$ cat src/rtl/mem_arbiter.sv
// Two-requester round-robin arbiter that shares one cacheline-wide DDR port
// between icache line fills and dcache line fills / writebacks. Only one DDR
// transaction is in flight at a time; the owner recorded at grant time
// receives the DDR response.
//
// Handshake: icache/dcache requests are levels that stay high until their
// one-cycle resp pulse. The arbiter raises the DDR strobe (level) from the
// first busy cycle and holds addr/wdata until ddr_arb_resp, which returns the
// FSM to IDLE on that same edge. The requester drops its request the cycle
// after resp.
module mem_arbiter #(
   parameter int ADDR_WIDTH = 32,
   parameter int LINE_WIDTH = 128
) (
   input  logic                  clk,
   input  logic                  rst,
   input  logic [ADDR_WIDTH-1:0] icache_arb_addr,
   input  logic                  icache_arb_read,
   output logic [LINE_WIDTH-1:0] arb_icache_rdata,
   output logic                  arb_icache_resp,
   input  logic [ADDR_WIDTH-1:0] dcache_arb_addr,
   input  logic                  dcache_arb_read,
   input  logic                  dcache_arb_write,
   input  logic [LINE_WIDTH-1:0] dcache_arb_wdata,
   output logic [LINE_WIDTH-1:0] arb_dcache_rdata,
   output logic                  arb_dcache_resp,
   output logic [ADDR_WIDTH-1:0] arb_ddr_addr,
   output logic                  arb_ddr_read,
   output logic                  arb_ddr_write,
   output logic [LINE_WIDTH-1:0] arb_ddr_wdata,
   input  logic [LINE_WIDTH-1:0] ddr_arb_rdata,
   input  logic                  ddr_arb_resp,
   output logic [1:0]            dbg_state
);

   typedef enum logic [1:0] {
      IDLE         = 2'd0,
      ICACHE_BUSY  = 2'd1,
      DCACHE_READ  = 2'd2,
      DCACHE_WRITE = 2'd3
   } state_e;

   // prio_q: 0 = icache wins the next tie, 1 = dcache wins the next tie
   state_e                  state_q, state_d;
   logic                    prio_q, prio_d;
   logic [ADDR_WIDTH-1:0]   addr_q, addr_d;
   logic [LINE_WIDTH-1:0]   wdata_q, wdata_d;
   logic                    dcache_req;

   assign dcache_req = dcache_arb_read | dcache_arb_write;

   // Next-state: grant selection in IDLE, wait for the DDR response when busy
   always_comb begin
      state_d = state_q;
      prio_d  = prio_q;
      addr_d  = addr_q;
      wdata_d = wdata_q;
      case (state_q)
         IDLE: begin
            if (icache_arb_read && (!dcache_req || !prio_q)) begin
               state_d = ICACHE_BUSY;
               addr_d  = icache_arb_addr;
               prio_d  = 1'b1;
            end else if (dcache_req) begin
               addr_d = dcache_arb_addr;
               prio_d = 1'b0;
               // Read and write together is illegal; the writeback wins so
               // dirty data is never lost.
               if (dcache_arb_write) begin
                  state_d = DCACHE_WRITE;
                  wdata_d = dcache_arb_wdata;
               end else begin
                  state_d = DCACHE_READ;
               end
            end
         end
         default: begin
            if (ddr_arb_resp) state_d = IDLE;
         end
      endcase
   end

   // State, priority pointer and DDR address/data registers
   always_ff @(posedge clk) begin
      if (!rst) begin
         state_q <= IDLE;
         prio_q  <= 1'b0;
         addr_q  <= '0;
         wdata_q <= '0;
      end else begin
         state_q <= state_d;
         prio_q  <= prio_d;
         addr_q  <= addr_d;
         wdata_q <= wdata_d;
      end
   end

   // DDR strobes decode straight from the state register
   always_comb begin
      arb_ddr_read  = (state_q == ICACHE_BUSY) || (state_q == DCACHE_READ);
      arb_ddr_write = (state_q == DCACHE_WRITE);
      arb_ddr_addr  = addr_q;
      arb_ddr_wdata = wdata_q;
      dbg_state     = state_q;
   end

   // Response steering: only the current owner sees ddr_arb_resp
   always_comb begin
      arb_icache_resp  = (state_q == ICACHE_BUSY) && ddr_arb_resp;
      arb_dcache_resp  = ((state_q == DCACHE_READ) || (state_q == DCACHE_WRITE)) && ddr_arb_resp;
      arb_icache_rdata = ddr_arb_rdata;
      arb_dcache_rdata = ddr_arb_rdata;
   end

endmodule

$ cat config.mk
export PLATFORM = asap7
export DESIGN_NAME = mem_arbiter
export DESIGN_NICKNAME = d
export VERILOG_FILES = /design/src/rtl/mem_arbiter.sv
export SDC_FILE = /design/constraint.sdc
export NUM_CORES = 1
export LEC_CHECK = 0
export ABC_AREA = 1
export BUFFER_PORTS_ARGS = -buffer_cell BUFx2_ASAP7_75t_R
export CAP_MARGIN = 20
export CORE_ASPECT_RATIO = 1.5
export CORE_MARGIN = 1.5
export CORE_UTILIZATION = 27
export CORNER = TC
export DETAILED_ROUTE_END_ITERATION = 10
export SLEW_MARGIN = 10
export SYNTH_ARGS = -nofsm -noshare
export SYNTH_HDL_FRONTEND = slang
export SYNTH_SLANG_ARGS = --single-unit
export TNS_END_PERCENT = 10
$ cat constraint.sdc
# times in ps, capacitances in fF
create_clock -name clk -period 680 [get_ports clk]
set_input_delay 170 -clock clk [delete_from_list [all_inputs] [get_ports clk]]
set_output_delay 170 -clock clk [all_outputs]
set_load 2 [all_outputs]
==> results.json, run 1 <==
{
  "outcome": "complete, no violations",
  "cts_max_level": 4,
  "ioPinCount": 748,
  "syn_inst": 1260,
  "p_switching_uw": 284,
  "cts.sinks": 163,
  "intPower_uw": 618,
  "instances_no_fill": 1546,
  "cp.required_ps": 510,
  "synth-seq-cells": 163,
  "power_density_mw_per_mm2": 5520,
  "drv_cap": 0,
  "syn_area_sq_um": 147,
  "clk_pin_slew_ps": 13,
  "fin_crit_sh_pct": 61.2,
  "rsz0062_at_grt": "no",
  "dieHeight_um": 31.6,
  "fill_cells": 2430,
  "diodes": 0,
  "p_leak_uw": 0.138,
  "routed_wl_um": 3850,
  "p_sw_share_pct": 31.5,
  "setup_viol": 0,
  "path_class": "input port to output pin",
  "dr.pass1.iters": 3,
  "root_buffer": "BUFx8",
  "grtUsageTotal_pct": 6.55,
  "period_minus_slack_ps": 416,
  "r2r_cells": 5,
  "grt_use_m3_pct": 10.4,
  "worst_slew_pin_slew_ps": 195,
  "critical_path.cell_chain": "BUFx2 -> INVx1 -> NOR2x1 -> BUFx2",
  "vias": 9965,
  "power.total_uw": 902,
  "grt_first_pass_wirelength_um": 5670,
  "drive_gt1_share_pct": 33.6,
  "initial_core_util_pct": 27.3,
  "ir_drop_uv": 2060,
  "synth_nets": 1586,
  "m2_usage_pct": 12.2,
  "hold_class": "flip-flop to flip-flop",
  "slew_headroom_pct": 39.0,
  "hold_viol": 0,
  "synth_cell_types": 21,
  "cts_buffers": 17,
  "globalRouteOverflowTotal": 0,
  "drc": 0,
  "avgSynthCellArea_sq_um": 0.117,
  "cpPeakStageDelay_ps": 28,
  "gp_congestion": 0.558,
  "holdPathStages": 2,
  "hpwl_um": 3070,
  "crit_path_max_fanout": 3,
  "drt_iter0_markers": 148,
  "dieArea_sq_um": 696,
  "num-nets-final": 1650,
  "worstSetupStartpointType": "input port",
  "area_delta_synth_final_pct": 11.2,
  "core-area_sq_um": 539,
  "cts_resized": 0,
  "top_usage_layer": "M2",
  "fmax_ghz": 2.40,
  "crit_arrival_ps": 246,
  "vias_per_cell": 6.45,
  "seqPwrFrac_pct": 37.6,
  "cp_slowest_cell": "BUFx2",
  "use_m4_pct": 4.46,
  "ys_warn_count": 1,
  "crit_path_end_kind": "output pin",
  "finalSetupTns_ps": 0,
  "grt_pass1_vias": 9656,
  "cts_buffer_depth": 2,
  "seq_area_frac_synth_pct": 32.4,
  "detail-route-antenna-nets": 0,
  "grt_max_degree": 62,
  "portBuffers": 363,
  "wl_per_cell_um": 2.49,
  "postCtsSetupBuffers": 0,
  "cts_tree": "built",
  "clkPwrFrac_pct": 36.6,
  "slew_viol_final": 0,
  "crit_top_cell": "BUFx2",
  "dp_cells": 1515,
  "skew_ps": 8.29,
  "comb_power_share_pct": 25.8,
  "cts.hold.buffers_added": 0,
  "die_w_um": 22.0,
  "insertion_delay_ps": 83,
  "core.rowCount": 105
}
-- stage by stage --
step	utilization, %	hold slack, ps	worst slack (ps)	area [sq um]
6_report	30.3	65.6	264	163
5_1_grt	30.3	67.7	257	163
4_1_cts	30.3	65.9	262	163
3_5_place_dp	29.0	65.7	213	156
3_3_place_gp	29.0	65.4	219	156
2_1_floorplan	-	64.3	311	147
-- Yosys cell counts --
master | instances | area [sq um]
INVx1 | 205 | 8.97
OA21x2 | 2 | 0.204
INVx2 | 1 | 0.0583
BUFx3 | 26 | 2.27
OAI21x1 | 7 | 0.816
XOR2x2 | 1 | 0.160
AO21x1 | 143 | 12.5
NAND2x2 | 17 | 2.48
BUFx4 | 2 | 0.204
AND3x1 | 15 | 1.31
BUFx6f | 2 | 0.292
AOI211x1 | 2 | 0.350
NOR2x1 | 15 | 1.31
AOI21x1 | 179 | 20.9
BUFx2 | 306 | 22.3
NAND3x1 | 128 | 20.5
NAND2x1 | 31 | 2.71
DFFHQNx1 | 163 | 47.5
BUFx4f | 5 | 0.583
NOR2x2 | 9 | 1.31
BUFx5 | 1 | 0.117
-- power groups by stage --
| stage | logic (uW) | clock network, uW | registers [uW] |
|---|---|---|---|
| after detailed placement | 236 | 0 | 348 |
| after floorplan | 215 | 0 | 345 |
| after global routing | 247 | 346 | 341 |
| after global placement | 235 | 0 | 347 |
| final | 233 | 330 | 339 |
| after CTS | 237 | 337 | 340 |
-- layout make-up --
| class | instances | area [sq um] | area share [%] |
|---|---|---|---|
| clock buffers | 25 | 6.56 | 4.02 |
| clock inverters | 6 | 0.496 | 0.303 |
| inverters | 206 | 9.07 | 5.55 |
| multi-input cells | 549 | 64.6 | 39.5 |
| flip-flops and latches | 163 | 47.5 | 29.1 |
| well taps | 210 | 6.12 | 3.75 |
| repair buffers | 387 | 29.0 | 17.8 |
-- worst paths after layout --
check                startpoint                  to  slack (ps)
min reg2reg  arb_ddr_wdata[118]  arb_ddr_wdata[118]          66
max reg2reg        dbg_state[1]   arb_ddr_wdata[91]         305
min          arb_ddr_wdata[118]  arb_ddr_wdata[118]          66
max                ddr_arb_resp     arb_dcache_resp         264
-- logic make-up (layout without fill, tap and decap cells) --
logic type                after synthesis  after routing  synth area share (%)
buffers and inverters                 548            624                  23.7
AOI/OAI and AO/OA                     333            333                  23.7
and+or+nand+nor                       215            215                  20.2
DFF                                   163            163                  32.4
xor gates and xnor gates                1              1                 0.109
-- layout by cell type (no fill, tap or decap), types with 2 or more instances in the layout --
master,count
INVx5,2
BUFx2,367
BUFx16f,16
BUFx3,16
AOI21x1,179
AOI211x1,2
NAND2x2,17
NAND3x1,128
NAND2x1,31
BUFx10,2
NOR2x2,9
INVx1,204
BUFx6f,8
AND3x1,15
AO21x1,143
NOR2x1,15
DFFHQNx1,163
OA21x2,2
OAI21x1,7
INVx3,4
-- critical path: cells and delay by family --
family / cells / cell delay [ps]
buf+inv: 3 / 62
simple gates: 1 / 13
-- metal layers --
metal	part of all wire, %	wire, um
M3	38	1450
M4	15	582
M7	0.23	9
M5	13	483
M2	33	1280
M6	1.1	43
-- sequential cells by signal (all words and copies together) (netlist names) --
signal,count
arb_ddr_addr,32
dbg_state,2
arb_ddr_wdata,128
prio_q,1
(Power assumes the default switching activity.)
==> run 2, diff against run 1 <==
- ABC_AREA: 1 -> 0
- CORE_AREA: default -> 1.5 1.5 24.3 24.5
- CORE_ASPECT_RATIO: 1.5 -> default
- CORE_MARGIN: 1.5 -> default
- CORE_UTILIZATION: 27 -> default
- DIE_AREA: default -> 0 0 25.8 26
- clock period: 680 -> 359 ps (I/O delays scaled with it)
==> results.json, run 2 <==
{
  "slew_headroom_pct": 49.3,
  "diodes": 0,
  "outcome": "complete, no violations",
  "cpLargestDelayFamily": "flip-flops",
  "ys_warn_count": 1,
  "seq_area_sq_um": 47.5,
  "synth_cell_types": 20,
  "cp.required_ps": 269,
  "synth-seq-cells": 163,
  "finish.utilization_pct": 27.0,
  "cts.hold.buffers_added": 0,
  "drt_iter0_markers": 261,
  "crit_path_max_fanout": 6,
  "fill_cells": 2255,
  "synth-async-reset-ratio_pct": 0,
  "synth_comb_area_leader": "buffers and inverters",
  "path_buf_inv": 2,
  "insertion_delay_ps": 81,
  "fin_crit_sh_pct": 93.4,
  "critical_path.cell_chain": "INVx1 -> AND3x1 -> BUFx2",
  "detail-route-antenna-nets": 0,
  "num-nets-final": 1452,
  "dieArea_sq_um": 671,
  "hold_class": "input port to flip-flop",
  "area_delta_synth_final_pct": 13.4,
  "cts_buffers": 17,
  "initial_core_util_pct": 23.8,
  "multi_input_area_sq_um": 42.3,
  "vias": 8702,
  "fmax_ghz": 2.98,
  "hold_viol": 0,
  "worstSetupStartpointType": "flip-flop",
  "wl_per_cell_um": 2.60,
  "drive_gt1_share_pct": 56.6,
  "final_cell_mix": "BUFx2, INVx1, DFFHQNx1, NAND2x1, OA211x2",
  "dr.pass1.iters": 4,
  "cts_tree": "built",
  "period_minus_slack_ps": 335,
  "m2_usage_pct": 11.5,
  "synth_nets": 1375,
  "grt_pass1_vias": 7961,
  "cts_buffer_depth": 2,
  "final_common_cell": "BUFx2",
  "synthTopCellsByCount": "BUFx2, DFFHQNx1, INVx1",
  "syn_inst": 1049,
  "globalRouteOverflowTotal": 0,
  "yosysMostFrequentCell": "BUFx2",
  "hpwl_um": 2660,
  "seq_area_frac_synth_pct": 38.7,
  "top_usage_layer": "M2",
  "cp_slowest_cell": "DFFHQNx1",
  "grt_max_degree": 81,
  "die_w_um": 25.8,
  "syn_area_sq_um": 123,
  "largest_reg_flops": 128,
  "rsz0062_at_grt": "no",
  "worst_slack_ps": 23.8,
  "synth_top_area_share_pct": 38.7,
  "crit_path_end_kind": "output pin",
  "finalSetupTns_ps": 0,
  "ys.flop_type": "DFFHQNx1",
  "path_class": "flip-flop to output pin",
  "skew_ps": 6.32,
  "cpPeakStageDelay_ps": 84,
  "cts_resized": 0,
  "gp_congestion": 0.558,
  "grtUsageTotal_pct": 5.90,
  "synth_compound_area_share_pct": 22.0,
  "post-place-ws_ps": 51.1,
  "synthXorXnorAreaFrac_pct": 0.131,
  "cts_max_level": 4,
  "drc": 0,
  "yosys.area_share.adder_pct": 0,
  "ir_drop_uv": 3130,
  "core.rowCount": 84,
  "crit_arrival_ps": 245,
  "dieHeight_um": 26,
  "synth_area_leaders": "DFFHQNx1, BUFx2, OA211x2",
  "ioPinCount": 748,
  "postCtsSetupBuffers": 0,
  "p_leak_uw": 0.126,
  "vias_per_cell": 6.66,
  "core-area_sq_um": 517,
  "drv_cap": 0,
  "grt_first_pass_wirelength_um": 4830,
  "routed_wl_um": 3400,
  "power_density_mw_per_mm2": 12700,
  "portBuffers": 363,
  "clk_pin_slew_ps": 15,
  "synth_simple_gate_area_share_pct": 12.3,
  "synth_top_cell_by_area": "DFFHQNx1",
  "use_m4_pct": 5.71,
  "avgSynthCellArea_sq_um": 0.117,
  "worst_slew_pin_slew_ps": 162,
  "grt_use_m3_pct": 7.81,
  "slew_viol_final": 0,
  "setup_viol": 0,
  "root_buffer": "BUFx8",
  "cts.sinks": 163
}
run 2: changes by cell type in the layout (fill, tap and decap cells not counted), moves of 17 or more:
cell	before	now
AO21x1	143	0
NAND2x2	17	0
INVx1	204	163
OA211x2	0	128
AND2x2	0	36
AO221x1	0	32
OA21x2	2	68
AOI21x1	179	0
NAND3x1	128	0
NAND2x1	31	128
run 2: final cells by class:
cell class,instances,share of cell area [%]
clock inverters,8,1.06
multi-input cells,404,30.4
repair buffers,377,20.6
clock buffers,23,5.19
flip-flops and latches,163,34.1
inverters,163,5.12
well taps,168,3.52
run 2: final timing paths:
check / startpoint / endpoint / slack (ps) / depth (start not counted)
max: dbg_state[0] / arb_icache_resp / 24 / 3
min: dcache_arb_wdata[33] / arb_ddr_wdata[33] / 36 / 2
max reg2reg: dbg_state[1] / arb_ddr_wdata[0] / 52 / 5
min reg2reg: arb_ddr_wdata[31] / arb_ddr_wdata[31] / 82 / 2
run 2: stage by stage:
stage	area (sq um)	cells	hold WS, ps	total power, uW
after CTS	139	1306	31.4	1780
after detailed placement	131	1275	81.9	1080
after global routing	139	1306	31.2	1820
after floorplan	123	1049	80.7	1040
after global placement	131	1275	82.2	1080
final	139	1306	35.9	1760
run 2: kinds of logic after synthesis:
logic type             Yosys count
AO/OA/AOI/OAI                  232
flip-flops                     163
AND/OR/NAND/NOR                171
XOR/XNOR                         1
buffers and inverters          482
run 2: report_power, final:
part           switching (uW)  internal, uW
clock network             256           447
registers                37.7           634
logic                     184           204
total                     478          1280
run 2: worst reg2reg max path, stage delays in order (launching register included):
cell	delay [ps]
DFFHQNx1	89
NAND3x2	20
AO21x2	38
BUFx24	33
NAND2x1	82
OA211x2	31
run 2: metal layers:
layer,wire length (um),up-vias
M5,343,220
M7,0,-
M6,166,4
M4,617,401
M1,-,3255
M2,1200,4141
M3,1080,681
==> run 3, diff against run 2 <==
- CTS_CLUSTER_SIZE: default -> 14
- PLACE_DENSITY_LB_ADDON: default -> 0.3
==> results.json, run 3 (same netlist as run 2, synthesis figures left out) <==
{
  "cts.hold.buffers_added": 0,
  "final_cell_mix": "BUFx2, INVx1, DFFHQNx1, NAND2x1, OA211x2",
  "dieHeight_um": 26,
  "rsz0062_at_grt": "no",
  "power_density_mw_per_mm2": 12700,
  "grt_max_degree": 50,
  "drt_iter0_markers": 165,
  "dieArea_sq_um": 671,
  "core-area_sq_um": 517,
  "worstSetupStartpointType": "flip-flop",
  "root_buffer": "BUFx8",
  "drc": 0,
  "cts.sinks": 163,
  "postCtsSetupBuffers": 0,
  "drv_cap": 0,
  "cts_buffer_depth": 2,
  "die_w_um": 25.8,
  "crit_arrival_ps": 247,
  "p_leak_uw": 0.126,
  "crit_path_end_kind": "output pin",
  "cts_max_level": 4,
  "largest_reg_flops": 128,
  "portBuffers": 363,
  "final_area_sq_um": 140,
  "insertion_delay_ps": 82,
  "skew_ps": 7.84,
  "place_area_sq_um": 131,
  "grtUsageTotal_pct": 6.26,
  "area_delta_synth_final_pct": 13.8,
  "grt_pass1_vias": 8285,
  "finish.utilization_pct": 27.1,
  "fin_crit_sh_pct": 93.7,
  "diodes": 0,
  "gp_congestion": 0.562,
  "cp.required_ps": 269,
  "globalRouteOverflowTotal": 0,
  "setup_viol": 0,
  "hold_viol": 0,
  "final_common_cell": "BUFx2",
  "wl_m3_um": 1110,
  "whs_ps": 37.6,
  "outcome": "complete, no violations",
  "slew_viol_final": 0,
  "grt_first_pass_wirelength_um": 5110,
  "num-nets-final": 1460,
  "ioPinCount": 748,
  "vias_per_cell": 6.60,
  "crit_path_max_fanout": 4,
  "path_class": "flip-flop to output pin",
  "cts_buffers": 17,
  "clk_pin_slew_ps": 15,
  "vias": 8684,
  "initial_core_util_pct": 23.8,
  "finalSetupTns_ps": 0,
  "core.rowCount": 84,
  "dr_wl_m4_um": 671,
  "period_minus_slack_ps": 336,
  "hpwl_um": 2780,
  "fmax_ghz": 2.97,
  "wl_per_cell_um": 2.72,
  "wl_m2_um": 1230,
  "detail-route-antenna-nets": 0,
  "routed_wl_um": 3570,
  "dr.pass1.iters": 4,
  "cts_resized": 0,
  "worst_slew_pin_slew_ps": 131,
  "slew_headroom_pct": 59.1,
  "ir_drop_uv": 3150,
  "hold_class": "input port to flip-flop",
  "drive_gt1_share_pct": 56.9,
  "cts_tree": "built"
}
==> run 3: cell count changes in the layout (fill, tap and decap cells not counted), sizes merged <==
cell / previous run / this run
BUF: 400 / 410
INV: 168 / 167
==> run 3: final timing paths <==
path / end / cells past startpoint / startpoint / slack, ps
worst max register to register: arb_ddr_wdata[105] / 5 / dbg_state[0] / 85
worst max-delay path: arb_icache_resp / 4 / dbg_state[0] / 23
worst min register to register: arb_ddr_addr[2] / 3 / arb_ddr_addr[2] / 83
worst min-delay path: arb_ddr_wdata[111] / 2 / dcache_arb_wdata[111] / 38
==> run 3: area by class of cell <==
cell class                      instances  area, sq um
Multi-Input combinational cell        404         42.3
Clock inverter                          7         1.40
Fill cell                            2358          377
Sequential cell                       163         47.5
Inverter                              163         7.13
Timing Repair Buffer                  385         29.0
Clock buffer                           25         7.46
Tap cell                              168         4.90
==> run 3: per-layer routing <==
layer / vias up / global-route usage [%] / share of wire, %
M1: 3272 / - / -
M6: 14 / 2.96 / 4.8
M4: 436 / 6.02 / 19
M5: 213 / 3.66 / 11
M2: 4104 / 12.1 / 34
M3: 645 / 8.26 / 31
M7: - / 0 / 0.028
==> run 3: worst max-delay path: stages, from the launching register on <==
cell and delay [ps]:
DFFHQNx1 66, BUFx3 34, INVx1 14, AND3x1 26, BUFx2 23
==> run 3: report_power, final <==
part	leakage, uW	internal [uW]	switching [uW]	total (uW)
combinational	0.0771	204	189	392
sequential	0.0366	634	35.7	670
clock	0.0127	456	256	712
==> run 3: metrics by stage <==
stage / power (uW) / instances / setup slack, ps
floorplan: 1040 / 1049 / 117
global placement: 1080 / 1283 / 43.5
detailed placement: 1080 / 1283 / 40.2
CTS: 1800 / 1315 / 16.1
global route: 1830 / 1315 / 11.0
finish: 1770 / 1315 / 22.6
